$ cat src/rtl/serial_adder.sv
// rtl/serial_adder.sv - bit-serial WIDTH-bit adder, LSB first, start/done handshake
module serial_adder #(
  parameter int WIDTH = 8
) (
  input  logic             clk,
  input  logic             rst,
  input  logic             start,
  input  logic [WIDTH-1:0] a,
  input  logic [WIDTH-1:0] b,
  input  logic             cin,
  output logic             busy,
  output logic             done,
  output logic [WIDTH-1:0] sum,
  output logic             cout
);

  localparam int CW = (WIDTH > 1) ? $clog2(WIDTH) : 1;
  localparam logic [CW-1:0] LAST = CW'(WIDTH - 1);

  typedef enum logic [1:0] {IDLE, SHIFT, DONE} state_t;

  state_t           state;
  logic [WIDTH-1:0] a_sh;
  logic [WIDTH-1:0] b_sh;
  logic [WIDTH-1:0] s_sh;
  logic             carry;
  logic [CW-1:0]    cnt;
  logic             s_bit;
  logic             c_next;
  logic [WIDTH-1:0] s_next;

  assign s_bit  = a_sh[0] ^ b_sh[0] ^ carry;
  assign c_next = (a_sh[0] & b_sh[0]) | (a_sh[0] & carry) | (b_sh[0] & carry);
  assign s_next = {s_bit, s_sh[WIDTH-1:1]};

  always_ff @(posedge clk or posedge rst) begin
    if (rst) begin
      state <= IDLE;
      busy  <= 1'b0;
      done  <= 1'b0;
      sum   <= '0;
      cout  <= 1'b0;
      a_sh  <= '0;
      b_sh  <= '0;
      s_sh  <= '0;
      carry <= 1'b0;
      cnt   <= '0;
    end else begin
      done <= 1'b0;
      case (state)
        // The DONE cycle's closing edge is the return to IDLE, so a pending
        // start is taken there to sustain one operation per WIDTH+1 cycles.
        IDLE, DONE: begin
          if (start) begin
            a_sh  <= a;
            b_sh  <= b;
            s_sh  <= '0;
            carry <= cin;
            cnt   <= '0;
            busy  <= 1'b1;
            state <= SHIFT;
          end else begin
            busy  <= 1'b0;
            state <= IDLE;
          end
        end
        SHIFT: begin
          a_sh  <= a_sh >> 1;
          b_sh  <= b_sh >> 1;
          s_sh  <= s_next;
          carry <= c_next;
          if (cnt == LAST) begin
            cnt   <= '0;
            sum   <= s_next;
            cout  <= c_next;
            done  <= 1'b1;
            busy  <= 1'b0;
            state <= DONE;
          end else begin
            cnt <= cnt + CW'(1);
          end
        end
        default: begin
          busy  <= 1'b0;
          state <= IDLE;
        end
      endcase
    end
  end

endmodule

$ cat config.mk
export PLATFORM = ihp-sg13g2
export DESIGN_NAME = serial_adder
export DESIGN_NICKNAME = d
export VERILOG_FILES = /design/src/rtl/serial_adder.sv
export SDC_FILE = /design/constraint.sdc
export NUM_CORES = 1
export LEC_CHECK = 0
export BUFFER_PORTS_ARGS = -buffer_cell sg13g2_buf_2
export CAP_MARGIN = 5
export CORE_MARGIN = 18
export CORE_UTILIZATION = 59
export CTS_BUF_LIST = sg13g2_buf_16
export CTS_CLUSTER_SIZE = 6
export DETAILED_ROUTE_END_ITERATION = 7
export HOLD_SLACK_MARGIN = 0.08
export PLACE_DENSITY = 0.93
export SETUP_SLACK_MARGIN = 0.4
export SYNTH_ARGS = -nofsm -noshare
export SYNTH_HDL_FRONTEND = slang
export SYNTH_SLANG_ARGS = --single-unit
$ cat constraint.sdc
create_clock -name clk -period 3.1 [get_ports clk]
set_clock_uncertainty 0.2 [all_clocks]
set_input_delay 0.62 -clock clk [delete_from_list [all_inputs] [get_ports clk]]
set_output_delay 0.62 -clock clk [all_outputs]
set_load 0.02 [all_outputs]
Word level (Yosys, flattened, before mapping)
Cells that the tools add are included.
- bits of input ports: 20
- bits in read-only memories: 0
- memories kept: 0
- bits in writable memories: 0
- bits in latches: 0
- flip-flop bits (word level): 41
- logic and storage cells: 47
- output and inout port bits: 11
- equal/unequal tests: 5
- $add $sub $neg: 1
- magnitude comparators: 0
- multiply operators: 0
- reductions and logical operators: 5
- mux-type cells: 19
- shifts and indexed selects: 0
- div/mod/pow operators: 0
- bitwise operators: 7
- operator list (operator ; number):
    one-hot mux 8 bit (2 select lines) ; 3
    2-to-1 mux 8 bit ; 3
    2-to-1 mux 1 bit ; 6
    2-to-1 mux 3 bit ; 2
    one-hot mux 3 bit (2 select lines) ; 1
    inequality test 2 bit (second input constant) ; 2
    one-hot mux 1 bit (2 select lines) ; 2
    one-hot mux 2 bit (2 select lines) ; 1
    AND reduction 2 bit ; 2
    adder 3 x 1 -> 3 bit (second input constant) ; 1
    AND 1 bit ; 3
    == test 3 bit (second input constant) ; 1
    == test 2 x 1 -> 1 bit (second input constant) ; 1
    == test 2 bit (second input constant) ; 1
    zero test 2 bit ; 1
    2-to-1 mux 2 bit ; 1
    OR 1 bit ; 2
    nonzero test 2 bit ; 1
    OR reduction 2 bit ; 1
    XOR 1 bit ; 2

Longest topological paths before layout
Gate-level depths: netlist of the first run.
- depth after elaboration: 4
- mapped depth: 5
- depth with buffers taken out: 4

Worst setup path after synthesis of the first run
Ideal clock, no wire load.
- path kind: input-to-reg
- start point: input start
- end point: register a_sh[0]
- required time: 2.778 ns
- stages: 5
- library setup time: 0.122 ns
- arrival: 1.176 ns
- path buffers: 2
- path slack: 1.602 ns
- cell sequence: nor2b_1 buf_4 buf_8 mux2_1 mux2_1
- word-level cells in the longest chain between the ends: 2
- ends and longest elaborated chain (element ; RTL line ; source):
    from (decl) ; 7 ; input logic start,
    inequality test 2 bit (no line) ; -- ;
    AND reduction 2 bit (no line) ; -- ;
    to (signal assigned) ; 68 ; a_sh <= a_sh >> 1;
    to (decl) ; 23 ; logic [WIDTH-1:0] a_sh;
Every way passes these cells.
A chain may end at the register's enable or synchronous reset.

Final worst setup path of the first run
- start point: input start
- end point: register b_sh[6]
- word-level cells in the longest chain between the ends: 2
- ends and longest elaborated chain (element ; RTL line ; source):
    inequality test 2 bit (no line) ; -- ;
    AND reduction 2 bit (no line) ; -- ;
    to (signal assigned) ; 69 ; b_sh <= b_sh >> 1;
    to (decl) ; 24 ; logic [WIDTH-1:0] b_sh;
Every way passes these cells.

==> flow_metrics.env, run 1 <==
export IMPL_post_route_period_util_pct=60.1
export IMPL_hold_buffers=0
export IMPL_die_h_um=109
export IMPL_rsz0062_at_grt="false"
export IMPL_dieArea_um2=11900
export IMPL_grt_max_degree=9
export IMPL_synth_comb_area_leader="multiplexers"
export IMPL_synth_simple_area_share_pct=6.13
export IMPL_syn_inst=134
export IMPL_root_buffer="buf_16"
export IMPL_htree_levels=3
export IMPL_rows=19
export IMPL_vdd_ir_drop_max_mv=4.15
export IMPL_end_kind="register"
export IMPL_place_congestion=0.459
export IMPL_clkTransAtPathRegs_ns=0.02
export IMPL_p_int_mw=1.65
export IMPL_synth_nets=154
export IMPL_crit_required_ns=2.94
export IMPL_drive_gt1_share_pct=23.9
export IMPL_ys_seq_elements=39
export IMPL_combPwrFrac_pct=23.8
export IMPL_cts_buffers=9
export IMPL_drt_iter0_markers=102
export IMPL_syn2layout_area_growth_pct=22.2
export IMPL_routed_via_density=6.25
export IMPL_finalSetupTns_ns=0
export IMPL_fmax_mhz=537
export IMPL_crit_fanout=7
export IMPL_num_nets_final=201
export IMPL_hold_depth=2
export IMPL_wl_metal4_um=75
export IMPL_grt_pass1_vias=1243
export IMPL_cts_resized=0
export IMPL_clock_path_buffers=2
export IMPL_yosysSeqAreaShare_pct=60.9
export IMPL_finalWirelength_um=4970
export IMPL_p_sw_share_pct=22.1
export IMPL_grt_overflow=0
export IMPL_hold_worst_slack_ns=0.0909
export IMPL_antenna_found_initial=0
export IMPL_drt_pass1_iter_count=4
export IMPL_seq_power_share_pct=49.0
export IMPL_cts_setup_buffers=0
export IMPL_drv_fanout=0
export IMPL_cts_tree="done"
export IMPL_yosys_warnings=1
export IMPL_hold_path_class="register to register"
export IMPL_hpwlAfterDp_um=3720
export IMPL_crit_path_start_kind="input pin"
export IMPL_synth_compound_area_share_pct=4.63
export IMPL_io_pins=31
export IMPL_tapCellCount=0
export IMPL_p_leak_nw=120
export IMPL_synthMuxAreaShare_pct=23.1
export IMPL_slew_headroom_pct=87.8
export IMPL_final_hold_violation_count=0
export IMPL_clock_sinks=39
export IMPL_vias=1125
export IMPL_power_density_nw_per_um2=554
export IMPL_r2r_cells=5
export IMPL_fp_coreArea_um2=5210
export IMPL_grt_total_usage_pct=6.36
export IMPL_die_x_um=109
export IMPL_synth_distinct_cells=20
export IMPL_drv_cap=0
export IMPL_clk_latency_ns=0.16
export IMPL_ant_nets=0
export IMPL_pwr_share_clk_pct=27.2
export IMPL_synth_cell_area_um2=3140
export IMPL_syn_area_per_cell_um2=23.4
export IMPL_worst_pin_slew_ns=0.307
export IMPL_maxSlewViolCount=0
export IMPL_grt_pass1_wl_um=8240
export IMPL_wl_metal2_um=3040
export IMPL_initial_core_util_pct=60.2
export IMPL_drc=0
export IMPL_critPathArrivalTime_ns=1.70
export IMPL_io_buffers=30
export IMPL_period_needed_ns=1.86
export IMPL_route_metal3_wl_um=1860
export IMPL_criticalPathCategory="input pin to register"
export IMPL_status="finished clean"
export IMPL_n_antenna_cell=0
export IMPL_p_switching_mw=0.469
export IMPL_synthXorXnorAreaFrac_pct=0.926
export IMPL_setup_viol=0
export IMPL_wl_per_cell_um=27.6
## cells in the mapped netlist
cell type	n	area (um^2)
nor2b_2	1	12.7
buf_1	1	7.26
nand3_1	7	63.5
mux2_1	40	726
nor2_1	3	21.8
xor2_1	1	14.5
nor2b_1	1	9.07
nand2_2	1	10.9
buf_2	2	18.1
inv_4	1	10.9
dfrbpq_1	39	1910
buf_4	2	29.0
xnor2_1	1	14.5
inv_1	8	43.5
nand2_1	6	43.5
a21oi_1	3	27.2
o21ai_1	13	118
nand2b_1	2	18.1
buf_8	1	23.6
and3_1	1	12.7
## per-layer routing
metal,track usage (%),vias up,share of wire [%]
Metal1,-,590,-
Metal5,0,-,0
Metal4,0,0,1.5
Metal2,18.8,519,61
Metal3,8.14,16,37
## cells by family after synthesis
family	count (synthesis)
DFF	39
buffers and inverters	15
AOI/OAI and AO/OA	16
and+or+nand+nor	22
muxes	40
xor gates and xnor gates	2
## metrics by stage
step | util [%] | cell area (um^2) | power (mW) | cells | setup slack, ns
CTS | 73.6 | 3830 | 2.13 | 180 | 1.22
floorplan | - | 3140 | 1.42 | 134 | 1.39
finish | 73.6 | 3830 | 2.12 | 180 | 1.24
global route | 73.6 | 3830 | 2.22 | 180 | 1.12
detailed placement | 65.7 | 3420 | 1.54 | 170 | 1.07
global placement | 65.7 | 3420 | 1.52 | 170 | 1.13
## worst paths after layout
kind / from / end / slack, ns
setup / recovery: start / b_sh[6] / 1.24
hold / removal: s_sh[1] / s_sh[1] / 0.09
setup reg to reg: busy / b_sh[6] / 1.57
hold reg to reg: s_sh[1] / s_sh[1] / 0.09
max in group asynchronous: rst / state[1] / 1.43
min in group asynchronous: rst / s_sh[4] / 0.54
## critical path: stages
cell     delay [ns]
buf_2          0.06
nor2b_1        0.28
buf_1          0.25
buf_1          0.18
mux2_1         0.19
mux2_1         0.11
## area by class of cell
class                           count  area (um^2)
Inverter                            9         54.4
Timing Repair Buffer               42          361
Multi-Input combinational cell     80         1090
Clock inverter                      1         5.44
Clock buffer                        9          408
Sequential cell                    39         1910
Fill cell                         204         1370
## sequential cells by signal (all words and copies together), names as in the netlist
| signal | cells |
|---|---|
| a_sh | 8 |
| carry | 1 |
| sum | 8 |
| done | 1 |
| s_sh | 7 |
| b_sh | 8 |
| cnt | 3 |
| state | 1 |
| busy | 1 |
| cout | 1 |
## cells in the final DEF, fill, tap and decap left out
| cell | n |
|---|---|
| o21ai_1 | 13 |
| dfrbpq_1 | 39 |
| buf_2 | 31 |
| nand3_1 | 7 |
| nand2b_1 | 2 |
| a21oi_1 | 3 |
| and3_1 | 1 |
| nand2_1 | 6 |
| xor2_1 | 1 |
| buf_16 | 9 |
| buf_1 | 11 |
| xnor2_1 | 1 |
| nand2_2 | 1 |
| inv_4 | 1 |
| nor2_1 | 3 |
| inv_1 | 9 |
| mux2_1 | 40 |
| nor2b_2 | 1 |
| nor2b_1 | 1 |
## power by group through the flow
stage | Combinational [mW] | Sequential, mW | Clock [mW]
2_1_floorplan | 0.369 | 1.05 | 0
3_3_place_gp | 0.481 | 1.04 | 0
5_1_grt | 0.556 | 1.06 | 0.603
4_1_cts | 0.509 | 1.04 | 0.583
6_report | 0.505 | 1.04 | 0.577
3_5_place_dp | 0.500 | 1.04 | 0
No activity file was read; power rests on OpenSTA's default activity.
==> run 2: changes to the inputs <==
--- a/config.mk
+++ b/config.mk
@@ -8,12 +8,12 @@
 export BUFFER_PORTS_ARGS = -buffer_cell sg13g2_buf_2
 export CAP_MARGIN = 5
 export CORE_MARGIN = 18
-export CORE_UTILIZATION = 59
+export CORE_UTILIZATION = 49
 export CTS_BUF_LIST = sg13g2_buf_16
 export CTS_CLUSTER_SIZE = 6
 export DETAILED_ROUTE_END_ITERATION = 7
 export HOLD_SLACK_MARGIN = 0.08
-export PLACE_DENSITY = 0.93
+export PLACE_DENSITY = 0.83
 export SETUP_SLACK_MARGIN = 0.4
 export SYNTH_ARGS = -nofsm -noshare
 export SYNTH_HDL_FRONTEND = slang
==> constraint.sdc (replaced) <==
create_clock -name clk -period 1.55 [get_ports clk]
set_clock_uncertainty 0.2 [all_clocks]
set_input_delay 0.31 -clock clk [delete_from_list [all_inputs] [get_ports clk]]
set_output_delay 0.31 -clock clk [all_outputs]
set_load 0.02 [all_outputs]
==> flow_metrics.env, run 2 (synthesis results as in run 1) <==
export IMPL_status="finished clean"
export IMPL_grt_busiest_layer="Metal2"
export IMPL_wl_per_cell_um=30.1
export IMPL_r2r_setup_slack_ns=0.45
export IMPL_slowest_stage="mux2_1"
export IMPL_hold_worst_slack_ns=0.0981
export IMPL_maxSlewViolCount=0
export IMPL_crit_path_start_kind="input pin"
export IMPL_htree_levels=3
export IMPL_p_sw_share_pct=23.0
export IMPL_crit_fanout=4
export IMPL_cp_cell_sequence="buf_2, nor2b_2, buf_1, mux2_1, mux2_1"
export IMPL_drive_gt1_share_pct=26.4
export IMPL_p_leak_nw=166
export IMPL_final_cells=193
export IMPL_grt_use_metal2_pct=17.8
export IMPL_antenna_found_initial=0
export IMPL_finalWirelength_um=5820
export IMPL_period_needed_ns=1.12
export IMPL_mostFrequentLayoutCells="mux2_1, dfrbpq_1, buf_2"
export IMPL_vias=1235
export IMPL_grt_use_metal3_pct=7.99
export IMPL_n_antenna_cell=0
export IMPL_root_buffer="buf_16"
export IMPL_initial_core_util_pct=52.0
export IMPL_clk_latency_ns=0.16
export IMPL_worst_pin_slew_ns=0.225
export IMPL_rr_endpoint="s_sh[3]"
export IMPL_power_density_nw_per_um2=1110
export IMPL_grt_max_degree=9
export IMPL_fmax_mhz=895
export IMPL_crit_start="start"
export IMPL_grt_pass1_wl_um=9020
export IMPL_cts_buffers=9
export IMPL_post_route_period_util_pct=72.1
export IMPL_drt_pass1_iter_count=4
export IMPL_pwr_share_clk_pct=26.6
export IMPL_clock_path_buffers=2
export IMPL_tapCellCount=0
export IMPL_multi_input_area_um2=1100
export IMPL_grt_pass1_vias=1276
export IMPL_slew_headroom_pct=91.0
export IMPL_dp_cells=173
export IMPL_vdd_ir_drop_max_mv=3.25
export IMPL_place_ws_ns=0.196
export IMPL_largestRegisters="a_sh (8), b_sh (8), sum (8)"
export IMPL_wl_metal4_um=196
export IMPL_p_int_mw=3.38
export IMPL_final_common_cell="mux2_1"
export IMPL_rows=20
export IMPL_max_stage_delay_ns=0.18
export IMPL_final_hold_violation_count=0
export IMPL_clock_sinks=39
export IMPL_io_pins=31
export IMPL_critPathMostFrequentCell="mux2_1"
export IMPL_ant_nets=0
export IMPL_cts_tree="done"
export IMPL_crit_end="b_sh[0]"
export IMPL_grt_overflow=0
export IMPL_die_h_um=116
export IMPL_combPwrFrac_pct=25.6
export IMPL_seq_power_share_pct=47.8
export IMPL_seqCellArea_um2=1910
export IMPL_hold_path_class="register to register"
export IMPL_wl_metal2_um=3480
export IMPL_hold_buffers=0
export IMPL_r2r_cells=4
export IMPL_crit_required_ns=1.39
export IMPL_fillers=258
export IMPL_rr_startpoint="busy"
export IMPL_p_switching_mw=1.01
export IMPL_dieArea_um2=13500
export IMPL_clkTransAtPathRegs_ns=0.02
export IMPL_drv_cap=0
export IMPL_num_nets_final=214
export IMPL_die_x_um=116
export IMPL_setup_viol=0
export IMPL_finalSetupTns_ns=0
export IMPL_end_kind="register"
export IMPL_hpwlAfterDp_um=3860
export IMPL_syn2layout_area_growth_pct=26.7
export IMPL_io_buffers=30
export IMPL_critPathArrivalTime_ns=0.96
export IMPL_use_metal4_pct=0
export IMPL_drc=0
export IMPL_rsz0062_at_grt="true"
export IMPL_grt_total_usage_pct=6.12
export IMPL_drt_iter0_markers=74
export IMPL_drv_fanout=0
export IMPL_setup_ws_ns=0.432
export IMPL_routed_via_density=6.40
export IMPL_criticalPathCategory="input pin to register"
export IMPL_utilization_pct=65.9
export IMPL_route_metal3_wl_um=2140
export IMPL_place_congestion=0.458
export IMPL_fp_coreArea_um2=6020
## run 2: cell count changes in the layout (fill, tap and decap cells not counted), moves of 2 or more
cell	delta
dfrbpq_1	-2
buf_4	+2
dfrbpq_2	+2
buf_1	+10
## run 2: stage by stage
stage | area, um^2 | power [mW]
2_1_floorplan | 3140 | 2.84
3_3_place_gp | 3460 | 3.06
3_5_place_dp | 3460 | 3.11
4_1_cts | 3920 | 4.34
5_1_grt | 3970 | 4.56
6_report | 3970 | 4.39
## run 2: power by group through the flow
| stage | registers [mW] | clock network [mW] | logic (mW) |
|---|---|---|---|
| floorplan | 2.10 | 0 | 0.739 |
| global placement | 2.07 | 0 | 0.989 |
| detailed placement | 2.09 | 0 | 1.03 |
| CTS | 2.09 | 1.17 | 1.08 |
| global route | 2.13 | 1.20 | 1.23 |
| finish | 2.10 | 1.17 | 1.13 |
## run 2: worst min path at each step
stage | start | cells past startpoint | end
5_1_grt | s_sh[3] | 2 | s_sh[2]
6_report | s_sh[3] | 2 | s_sh[2]
2_1_floorplan | s_sh[1] | 2 | s_sh[1]
3_5_place_dp | s_sh[3] | 2 | s_sh[2]
4_1_cts | s_sh[3] | 2 | s_sh[2]
3_3_place_gp | s_sh[1] | 2 | s_sh[1]
## run 2: layout make-up
class | instances | share of cell area (%)
timing repair buffer | 55 | 12.2
clock inverter | 1 | 0.137
multi-input combinational | 80 | 27.7
sequential | 39 | 48.2
inverter | 9 | 1.42
clock buffer | 9 | 10.3
## run 2: repair_timing
item | 4_1_cts | 5_1_grt
pin swaps | 1 | 0
cloned | 0 | 0
setup buffers | 5 | 5
endpoints found under the setup margin | 22 | 25
resized for setup | 1 | 4
## run 2: worst max-delay path, delay by kind of cell
| kind | cells | cell delay (ns) |
|---|---|---|
| muxes | 2 | 0.30 |
| buffers and inverters | 2 | 0.20 |
| and+or+nand+nor | 1 | 0.15 |
## run 2: metal layers
metal   part of all wire, %  vias to the layer above
Metal1                    -                      619
Metal2                   60                      584
Metal3                   37                       32
Metal4                  3.4                        0
Metal5                    0                        -
